**src/rtl/fft.sv**
```systemverilog
// ---------------------------------------------------------------------------
// fft
//
// Streaming 4-point radix-4 DFT on complex fixed-point samples. One sample
// enters per clock and one frequency bin leaves per clock. The input is cut
// into back-to-back 4-sample frames, aligned to reset release. While one
// frame is being captured, the four bins of the previous frame are shifted
// out.
//
// Output scaling is 1/4 (arithmetic shift right by two, floor rounding), so
// the result always fits back into DW bits. Twiddles are only +-1 and +-j,
// so the datapath is adders only.
//
// Ports:
//   clk      : rising-edge clock
//   rst_n    : asynchronous active-low reset; discards any partial frame
//   data_in  : complex sample, [2*DW-1:DW] real, [DW-1:0] imag, signed
//   data_out : complex bin, same packing, registered
// ---------------------------------------------------------------------------
module fft #(
    parameter int DW = 17
) (
    input  logic            clk,
    input  logic            rst_n,
    input  logic [2*DW-1:0] data_in,
    output logic [2*DW-1:0] data_out
);

    // Two guard bits are enough for an exact sum of four DW-bit terms.
    localparam int SW = DW + 2;

    typedef logic signed [SW-1:0] sum_t;

    logic [1:0]      r_cnt;
    logic [DW-1:0]   r_re [3];
    logic [DW-1:0]   r_im [3];
    logic [2*DW-1:0] r_hold1;
    logic [2*DW-1:0] r_hold2;
    logic [2*DW-1:0] r_hold3;

    sum_t w_r0, w_r1, w_r2, w_r3;
    sum_t w_i0, w_i1, w_i2, w_i3;
    sum_t w_x0r, w_x0i, w_x1r, w_x1i, w_x2r, w_x2i, w_x3r, w_x3i;

    logic [2*DW-1:0] w_bin0;
    logic [2*DW-1:0] w_bin1;
    logic [2*DW-1:0] w_bin2;
    logic [2*DW-1:0] w_bin3;
    logic            w_unused;

    // x0..x2 come from the buffer; x3 is taken straight from the input on
    // the cnt=3 edge so the bins are ready without an extra cycle.
    assign w_r0 = {{2{r_re[0][DW-1]}}, r_re[0]};
    assign w_i0 = {{2{r_im[0][DW-1]}}, r_im[0]};
    assign w_r1 = {{2{r_re[1][DW-1]}}, r_re[1]};
    assign w_i1 = {{2{r_im[1][DW-1]}}, r_im[1]};
    assign w_r2 = {{2{r_re[2][DW-1]}}, r_re[2]};
    assign w_i2 = {{2{r_im[2][DW-1]}}, r_im[2]};
    assign w_r3 = {{2{data_in[2*DW-1]}}, data_in[2*DW-1:DW]};
    assign w_i3 = {{2{data_in[DW-1]}}, data_in[DW-1:0]};

    // Multiplying by -j swaps real/imag with a sign change, hence the
    // crossed terms in X1 and X3.
    assign w_x0r = w_r0 + w_r1 + w_r2 + w_r3;
    assign w_x0i = w_i0 + w_i1 + w_i2 + w_i3;
    assign w_x1r = w_r0 + w_i1 - w_r2 - w_i3;
    assign w_x1i = w_i0 - w_r1 - w_i2 + w_r3;
    assign w_x2r = w_r0 - w_r1 + w_r2 - w_r3;
    assign w_x2i = w_i0 - w_i1 + w_i2 - w_i3;
    assign w_x3r = w_r0 - w_i1 - w_r2 + w_i3;
    assign w_x3i = w_i0 + w_r1 - w_i2 - w_r3;

    // Taking bits [DW+1:2] is the floor shift by two, truncated to DW bits.
    assign w_bin0 = {w_x0r[DW+1:2], w_x0i[DW+1:2]};
    assign w_bin1 = {w_x1r[DW+1:2], w_x1i[DW+1:2]};
    assign w_bin2 = {w_x2r[DW+1:2], w_x2i[DW+1:2]};
    assign w_bin3 = {w_x3r[DW+1:2], w_x3i[DW+1:2]};

    // The two fraction bits dropped by the scaling are intentionally unused.
    assign w_unused = ^{w_x0r[1:0], w_x0i[1:0], w_x1r[1:0], w_x1i[1:0],
                        w_x2r[1:0], w_x2i[1:0], w_x3r[1:0], w_x3i[1:0]};

    // Holding registers are only read at cnt=0..2 and only loaded at cnt=3,
    // so the previous frame's bins are never overwritten before they leave.
    always_ff @(posedge clk or negedge rst_n) begin
        if (!rst_n) begin
            r_cnt    <= 2'd0;
            r_re[0]  <= '0;
            r_re[1]  <= '0;
            r_re[2]  <= '0;
            r_im[0]  <= '0;
            r_im[1]  <= '0;
            r_im[2]  <= '0;
            r_hold1  <= '0;
            r_hold2  <= '0;
            r_hold3  <= '0;
            data_out <= '0;
        end else begin
            r_cnt <= r_cnt + 2'd1;
            case (r_cnt)
                2'd0: begin
                    r_re[0]  <= data_in[2*DW-1:DW];
                    r_im[0]  <= data_in[DW-1:0];
                    data_out <= r_hold1;
                end
                2'd1: begin
                    r_re[1]  <= data_in[2*DW-1:DW];
                    r_im[1]  <= data_in[DW-1:0];
                    data_out <= r_hold2;
                end
                2'd2: begin
                    r_re[2]  <= data_in[2*DW-1:DW];
                    r_im[2]  <= data_in[DW-1:0];
                    data_out <= r_hold3;
                end
                default: begin
                    data_out <= w_bin0;
                    r_hold1  <= w_bin1;
                    r_hold2  <= w_bin2;
                    r_hold3  <= w_bin3;
                end
            endcase
        end
    end

endmodule

```
**config.mk**
```make
export PLATFORM = asap7
export DESIGN_NAME = fft
export DESIGN_NICKNAME = d
export VERILOG_FILES = /design/src/rtl/fft.sv
export SDC_FILE = /design/constraint.sdc
export NUM_CORES = 1
export LEC_CHECK = 0
export BUFFER_PORTS_ARGS = -buffer_cell BUFx2_ASAP7_75t_R
export CORE_MARGIN = 3
export CORE_UTILIZATION = 40
export CORNER = TC
export DETAILED_ROUTE_END_ITERATION = 16
export SLEW_MARGIN = 20
export SYNTH_ARGS = -nofsm -noshare
export SYNTH_HDL_FRONTEND = slang
export SYNTH_SLANG_ARGS = --single-unit
export TNS_END_PERCENT = 5
```
**constraint.sdc**
```tcl
# times in ps, capacitances in fF
create_clock -name clk -period 1730 [get_ports clk]
set_input_delay 0 -clock clk [delete_from_list [all_inputs] [get_ports clk]]
set_output_delay 0 -clock clk [all_outputs]
set_load 10 [all_outputs]
```
==> results.yml, run 1 <==
sta:
  setup_repair_after_global_routing_missed_its_margin: "false"
  hold_slack_final_ps: 4.42
  worst_slew_margin_rel: 0.251
  tightest_slew_ps: 240
  post-route-worst-setup-slack_ps: 958
  final.min_clock_period_ps: 772
  setup-tns-final_ps: 0
  period_share: 0.446
  hold_viol: 0
  timing.fmax_mhz: 1290
  final.setup_skew_ps: 8.70
  drv_slew: 0
  timing.final.setup_violations: 0
global_routing:
  grt_start_max_net_pins: 96
  first_global_vias: 22116
  grt.total_usage: 0.0746
  globalRouteOverflowTotal: 0
  grt_first_pass_wirelength_um: 12100
clock_tree:
  tritoncts: "built"
  numCtsBuffers: 16
  clkLatencyLatePin_ps: 89
  clock_tree.root_cell: "BUFx8"
  clock_edge_transition_at_the_registers_on_the_reported_setup_and_hold_paths_ps: 16
  cts.repair_timing.setup_buffer_count: 0
  cts_num_sinks: 240
  clk_path_buf_depth: 3
  clock_tree.htree_level_count: 1
place:
  dpl_worst_slack_ps: 969
  gpl.final_weighted_congestion: 0.592
  port_buffers: 69
  dp_hpwl_um: 5950
drt:
  antenna_violating_nets_post_route: 0
  vias: 23636
  post_drt_via_cell_ratio: 7.36
  drt_drc_violations_left: 0
  route.detailed.wl_per_inst_um: 2.42
  detail_route.first_pass.iterations: 4
  routed_wl_um: 7790
  dr.first_iter.drc_count: 533
cells_and_area:
  regArea_um2: 91.0
  combined_area_of_the_multi_input_logic_cells_um2: 221
  fillCellCount: 4224
  antenna_diode_instance_count: 0
  final_util: 0.447
  num-nets-final: 3229
  area_growth_syn_to_layout_pct: 10.4
  drive_gt1_frac: 0.336
synth:
  synth-seq-cells: 240
  synth-compound-area-share: 0.189
  synthSimpleGateAreaFrac: 0.151
  synthesis.area_um2: 340
  post_synth_xor_area_fraction: 0.119
  yosys_warnings: 1
  avgSynthCellArea_um2: 0.134
  yosys.area_share.adder: 0.192
  post_synthesis_instance_total: 2547
  synth_cell_types: 45
  synth.area.top_cells: "DFFASRHQNx1 27%, FAx1 16%, XNOR2x2 6.9%"
  yosysTopAreaCell: "DFFASRHQNx1"
  synthFlopType: "DFFASRHQNx1"
  fraction_of_post_synthesis_cell_area_in_the_top_cell_type_by_area: 0.268
  yosysSeqAreaShare: 0.268
  ffs_w_async_s_r_synth: 1.00
  combinational_family_with_the_most_area_after_synthesis: "adder cells"
worst_setup_path:
  worstSetupPathType: "flop to flop"
  worst_r2r_endpoint: "r_hold1[16]"
  worst-r2r-setup-slack_ps: 958
  timing.critical_path.slowest_cell_delay_ps: 122
  cpLargestDelayFamily: "adder cells"
  worst-endpoint-arrival_ps: 838
  critical_path_start_type: "flop"
  reg2regPathDepth: 15
  timing.critical_path.required_ps: 1796
  list_of_cells_traversed_by_the_critical_path: "INVx1 -> FAx1 -> FAx1 -> FAx1 -> INVx1 -> MAJx2 -> MAJx2 -> AO22x1 -> OA211x2 -> OR4x1 -> AO222x2 -> MAJx2 -> AOI22x1 -> OR5x1 -> OA21x2"
  crit_buf_inv: 2
  worst_r2r_startpoint: "r_re[20]"
  critical_path_peak_fanout: 5
  worst_setup_path_end_kind: "flop"
  slowest_stage: "FAx1"
run_status:
  run_status: "completed"
pwr:
  p_leak_nw: 229
  internal-power_mw: 0.649
  power.sequential.fraction: 0.241
  combinationalPowerShare: 0.631
  pd_cells_nw_per_um2: 2880
  vdd_drop_max_mv: 0.916
  power_switching_share: 0.399
  switching_power_mw: 0.431
  power.share.clock: 0.128
die:
  die_width_um: 35.2
  start_util: 0.404
  design.portCount: 70
  core-area_um2: 841
  core.rowCount: 107
  die_h_um: 35.2
  die_area_um2: 1240
hold_path:
  timing.hold.worst.class: "input pin to async pin"
flow_run:
  cap_violations: 0
power groups by stage:
stage	combinational (mW)	sequential [mW]	clock (mW)
finish	0.682	0.261	0.138
global route	0.712	0.264	0.145
CTS	0.685	0.261	0.140
detailed placement	0.677	0.265	0
global placement	0.671	0.264	0
floorplan	0.598	0.260	0
registers in the layout, summed over array words and instances, names as in the netlist:
| register | count |
|---|---|
| r_im | 51 |
| r_re | 51 |
| data_out | 34 |
| r_hold1 | 34 |
| r_hold2 | 34 |
| r_hold3 | 34 |
| r_cnt | 2 |
worst reg2reg max path, stage delays in order, from the launching register on:
cell	delay, ps
DFFASRHQNx1	83
INVx1	37
FAx1	98
FAx1	122
FAx1	58
INVx1	20
MAJx2	31
MAJx2	32
AO22x1	44
OA211x2	44
OR4x1	40
AO222x2	49
MAJx2	34
AOI22x1	14
OR5x1	23
OA21x2	21
cells by family after synthesis:
kind of cell / after synthesis
DFF: 240
other: 1
adders and majority gates: 353
xor gates and xnor gates: 252
buffers and inverters: 556
AOI/OAI and AO/OA: 567
and+or+nand+nor: 578
how the worst max path moves through the flow:
stage	slack [ps]	from	cells past startpoint	to
CTS	966	r_re[20]	15	r_hold1[16]
floorplan	1031	r_re[20]	15	r_hold1[16]
global placement	980	r_re[20]	15	r_hold1[16]
global route	940	r_re[20]	15	r_hold1[16]
finish	958	r_re[20]	15	r_hold1[16]
detailed placement	969	r_re[20]	15	r_hold1[16]
cell usage in the layout (no fill, tap or decap), types with 6 or more instances in the layout:
cell           n
AO22x1        12
OA21x2       108
AO221x1       53
OR3x1         42
OA31x2        13
AOI211x1       9
AND4x1         6
OA22x2        11
BUFx16f       16
AOI22x1        6
AO21x1       218
OR4x1         10
NOR2x1       105
OA211x2       65
FAx1         260
OR2x2         87
OAI22x1        9
BUFx3         15
MAJx2         92
AOI21x1       20
XNOR2x2      146
DFFASRHQNx1  240
BUFx2        213
INVx1        447
OAI21x1       20
AO211x2        7
NAND2x1      125
AND3x1       110
XOR2x2       103
TIEHIx1      240
AND2x2        81
cell usage after synthesis (53+ instances only):
master and count:
AND2x2 81, BUFx2 104, AND3x1 110, NOR2x1 105, INVx1 448, OR2x2 87, AO221x1 53, NAND2x1 125
XOR2x2 103, DFFASRHQNx1 240, FAx1 260, OA211x2 65, MAJx2 92, OA21x2 108, AO21x1 218, XNOR2x2 146
layout make-up:
cell class / count / area share
Clock buffer: 21 / 0.0155
Clock inverter: 7 / 0.00163
Inverter: 450 / 0.0526
Multi-Input combinational cell: 1750 / 0.590
Sequential cell: 240 / 0.242
Tap cell: 268 / 0.0208
Tie cell: 240 / 0.0280
Timing Repair Buffer: 235 / 0.0496
stage by stage:
| step | power, mW | cells | cell area (um2) |
|---|---|---|---|
| floorplan | 0.858 | 2786 | 351 |
| global placement | 0.936 | 3033 | 357 |
| detailed placement | 0.942 | 3039 | 358 |
| CTS | 1.09 | 3208 | 375 |
| global route | 1.12 | 3211 | 376 |
| finish | 1.08 | 3211 | 376 |
per-layer routing:
metal / GRT usage / routed length, um
M7: 0 / 0
M5: 0.00953 / 159
M2: 0.163 / 2710
M4: 0.0128 / 641
M3: 0.171 / 4270
M6: 0 / 0
repair_timing:
action                     in CTS  in global routing
setup endpoints to repair       0                  0
hold buffers                  141                  0
hold endpoints to repair      198                  0
Note: power is estimated with default switching activity, not from simulation.
==> inputs of run 2 (changes only) <==
==> constraint.sdc (replaced) <==
# times in ps, capacitances in fF
create_clock -name clk -period 780 [get_ports clk]
set_input_delay 0 -clock clk [delete_from_list [all_inputs] [get_ports clk]]
set_output_delay 0 -clock clk [all_outputs]
set_load 10 [all_outputs]
==> run 2 against run 1 <==
Net effect: worst hold slack lost 2.3 ps; combinational power grew 120%; clock power grew 120%; highest routed layer unchanged; non-clock buffer count grew 16; register-to-register slack lost 920 ps; critical endpoint is now r_hold2[32]; final cell count grew 0.50%.
==> results.yml, run 2 (same netlist as run 1, synthesis figures left out) <==
sta:
  setup_repair_after_global_routing_missed_its_margin: "false"
  period_share: 0.958
  setup-tns-final_ps: 0
  timing.final.setup_violations: 0
  worst_slew_margin_rel: 0.261
  hold_viol: 0
  timing.fmax_mhz: 1340
  final.setup_skew_ps: 9.34
  final.min_clock_period_ps: 747
  tightest_slew_ps: 237
  drv_slew: 0
clock_tree:
  cts_num_sinks: 240
  clk_path_buf_depth: 3
  numCtsBuffers: 17
  tritoncts: "built"
  clock_tree.htree_level_count: 1
  clock_tree.root_cell: "BUFx8"
  clock_edge_transition_at_the_registers_on_the_reported_setup_and_hold_paths_ps: 17
  clkLatencyLatePin_ps: 90
pwr:
  combinationalPowerShare: 0.631
  internal-power_mw: 1.45
  vdd_drop_max_mv: 2.04
  power_switching_share: 0.399
  switching_power_mw: 0.961
  power.share.clock: 0.129
  power.sequential.fraction: 0.240
  p_leak_nw: 234
  pd_cells_nw_per_um2: 6370
worst_setup_path:
  slowest_stage: "DFFASRHQNx1"
  reg2regPathDepth: 17
  worst_r2r_startpoint: "r_re[3]"
  critical_path_peak_fanout: 3
  critical_path_start_type: "flop"
  worstSetupPathType: "flop to flop"
  worst-r2r-setup-slack_ps: 33
  cp.depth: 17
  timing.critical_path.slowest_cell_delay_ps: 80
  cpLargestDelayFamily: "adder cells"
  worst_setup_path_end_kind: "flop"
  crit_path_frequent_cell: "FAx1"
  timing.critical_path.from: "r_re[3]"
  timing.critical_path.required_ps: 847
  worst-endpoint-arrival_ps: 814
  list_of_cells_traversed_by_the_critical_path: "INVx1 -> FAx1 -> INVx1 -> FAx1 -> FAx1 -> FAx1 -> MAJx2 -> OA221x2 -> OA31x2 -> NAND3x1 -> AO32x1 -> AOI211x1 -> OR2x2 -> MAJx2 -> MAJx2 -> XOR2x2 -> OA21x2"
  critical_path.endpoint: "r_hold2[32]"
  crit_buf_inv: 2
  worst_r2r_endpoint: "r_hold2[32]"
global_routing:
  busiest_layer_in_global_routing: "M3"
  groute.layer.m3.usage: 0.171
  gr-usage-m2: 0.162
  globalRouteOverflowTotal: 0
  grt_first_pass_wirelength_um: 12100
  grt_start_max_net_pins: 121
  grtUsagem4: 0.0150
  grt.total_usage: 0.0751
  first_global_vias: 21916
drt:
  vias: 23642
  detail_route.first_pass.iterations: 4
  wl_m4_um: 675
  m3_length_um: 4330
  routedLengthm2_um: 2650
  dr.first_iter.drc_count: 623
  drt_drc_violations_left: 0
  route.detailed.wl_per_inst_um: 2.43
  routed_wl_um: 7840
  post_drt_via_cell_ratio: 7.33
  antenna_violating_nets_post_route: 0
place:
  port_buffers: 69
  dp_cells: 3050
  dpl_cell_area_um2: 359
  gpl.final_weighted_congestion: 0.587
  dp_hpwl_um: 5930
die:
  die_width_um: 35.2
  die_h_um: 35.2
  die_area_um2: 1240
  design.portCount: 70
  core.rowCount: 107
  core-area_um2: 841
  start_util: 0.404
cells_and_area:
  largestRegisters: "r_im x51, r_re x51"
  layout_common_cells: "447 x INVx1, 260 x FAx1, 240 x DFFASRHQNx1, 240 x TIEHIx1, 218 x AO21x1"
  num-nets-final: 3246
  area_growth_syn_to_layout_pct: 11.2
  instances_no_fill: 3227
  antenna_diode_instance_count: 0
  drive_gt1_frac: 0.340
  finalInstanceArea_um2: 378
  layout.cells.most_common: "INVx1"
flow_run:
  cap_violations: 0
hold_path:
  timing.hold.worst.class: "input pin to async pin"
run_status:
  run_status: "completed"
run 2: cell types whose count changed in the layout (fill, tap and decap cells not counted), sizes merged:
cell     previous run  this run
BUF               256       272
CKINVDC             0         1
INV               457       456
run 2: worst min-delay path by stage:
stage / slack, ps / to / startpoint / depth (start not counted)
after floorplan: -21 / data_out[0] / rst_n / 0
after global placement: 19 / data_out[14] / rst_n / 1
after detailed placement: 15 / r_hold2[14] / rst_n / 1
after CTS: 0.8 / r_im[12] / data_in[12] / 5
after global routing: 0.9 / r_im[13] / data_in[13] / 5
final: 2 / data_out[12] / rst_n / 5
run 2: area by class of cell:
type / instances / area, um2
tie: 240 / 10.5
multi-input combinational: 1750 / 221
tap: 268 / 7.81
clock buffer: 21 / 5.74
fill: 4175 / 463
timing repair buffer: 251 / 20.9
clock inverter: 7 / 0.948
sequential: 240 / 91.0
inverter: 450 / 19.7
run 2: worst min-delay path, stage by stage:
cell   delay, ps
BUFx2         13
BUFx2         15
BUFx2         16
BUFx8         23
BUFx3         62
run 2: per-stage QoR:
step                hold WS (ps)  total power [mW]   util  setup slack [ps]
finish                      2.17              2.41  0.450              33.0
floorplan                  -21.2              1.90      -              81.0
global placement            19.1              2.08  0.427              27.3
CTS                        0.753              2.42  0.447              12.9
detailed placement          14.7              2.09  0.427              17.4
global route               0.908              2.50  0.450              6.57
run 2: routing by layer:
layer  vias to the layer above  share of wire
M1                        8241              -
M2                       14044           0.34
M3                        1229           0.55
M4                         128          0.086
M5                           0          0.022
M6                           0              0
M7                           -              0
run 2: timing repair:
item	4_1_cts	5_1_grt
setup buffers	0	2
hold endpoints to repair	191	0
setup endpoints to repair	0	1
hold buffers	138	0
run 2: power by group through the flow:
stage / registers [mW] / clock network (mW) / logic (mW)
2_1_floorplan: 0.576 / 0 / 1.33
3_3_place_gp: 0.585 / 0 / 1.50
3_5_place_dp: 0.586 / 0 / 1.51
6_report: 0.578 / 0.309 / 1.52
5_1_grt: 0.586 / 0.324 / 1.59
4_1_cts: 0.579 / 0.313 / 1.53
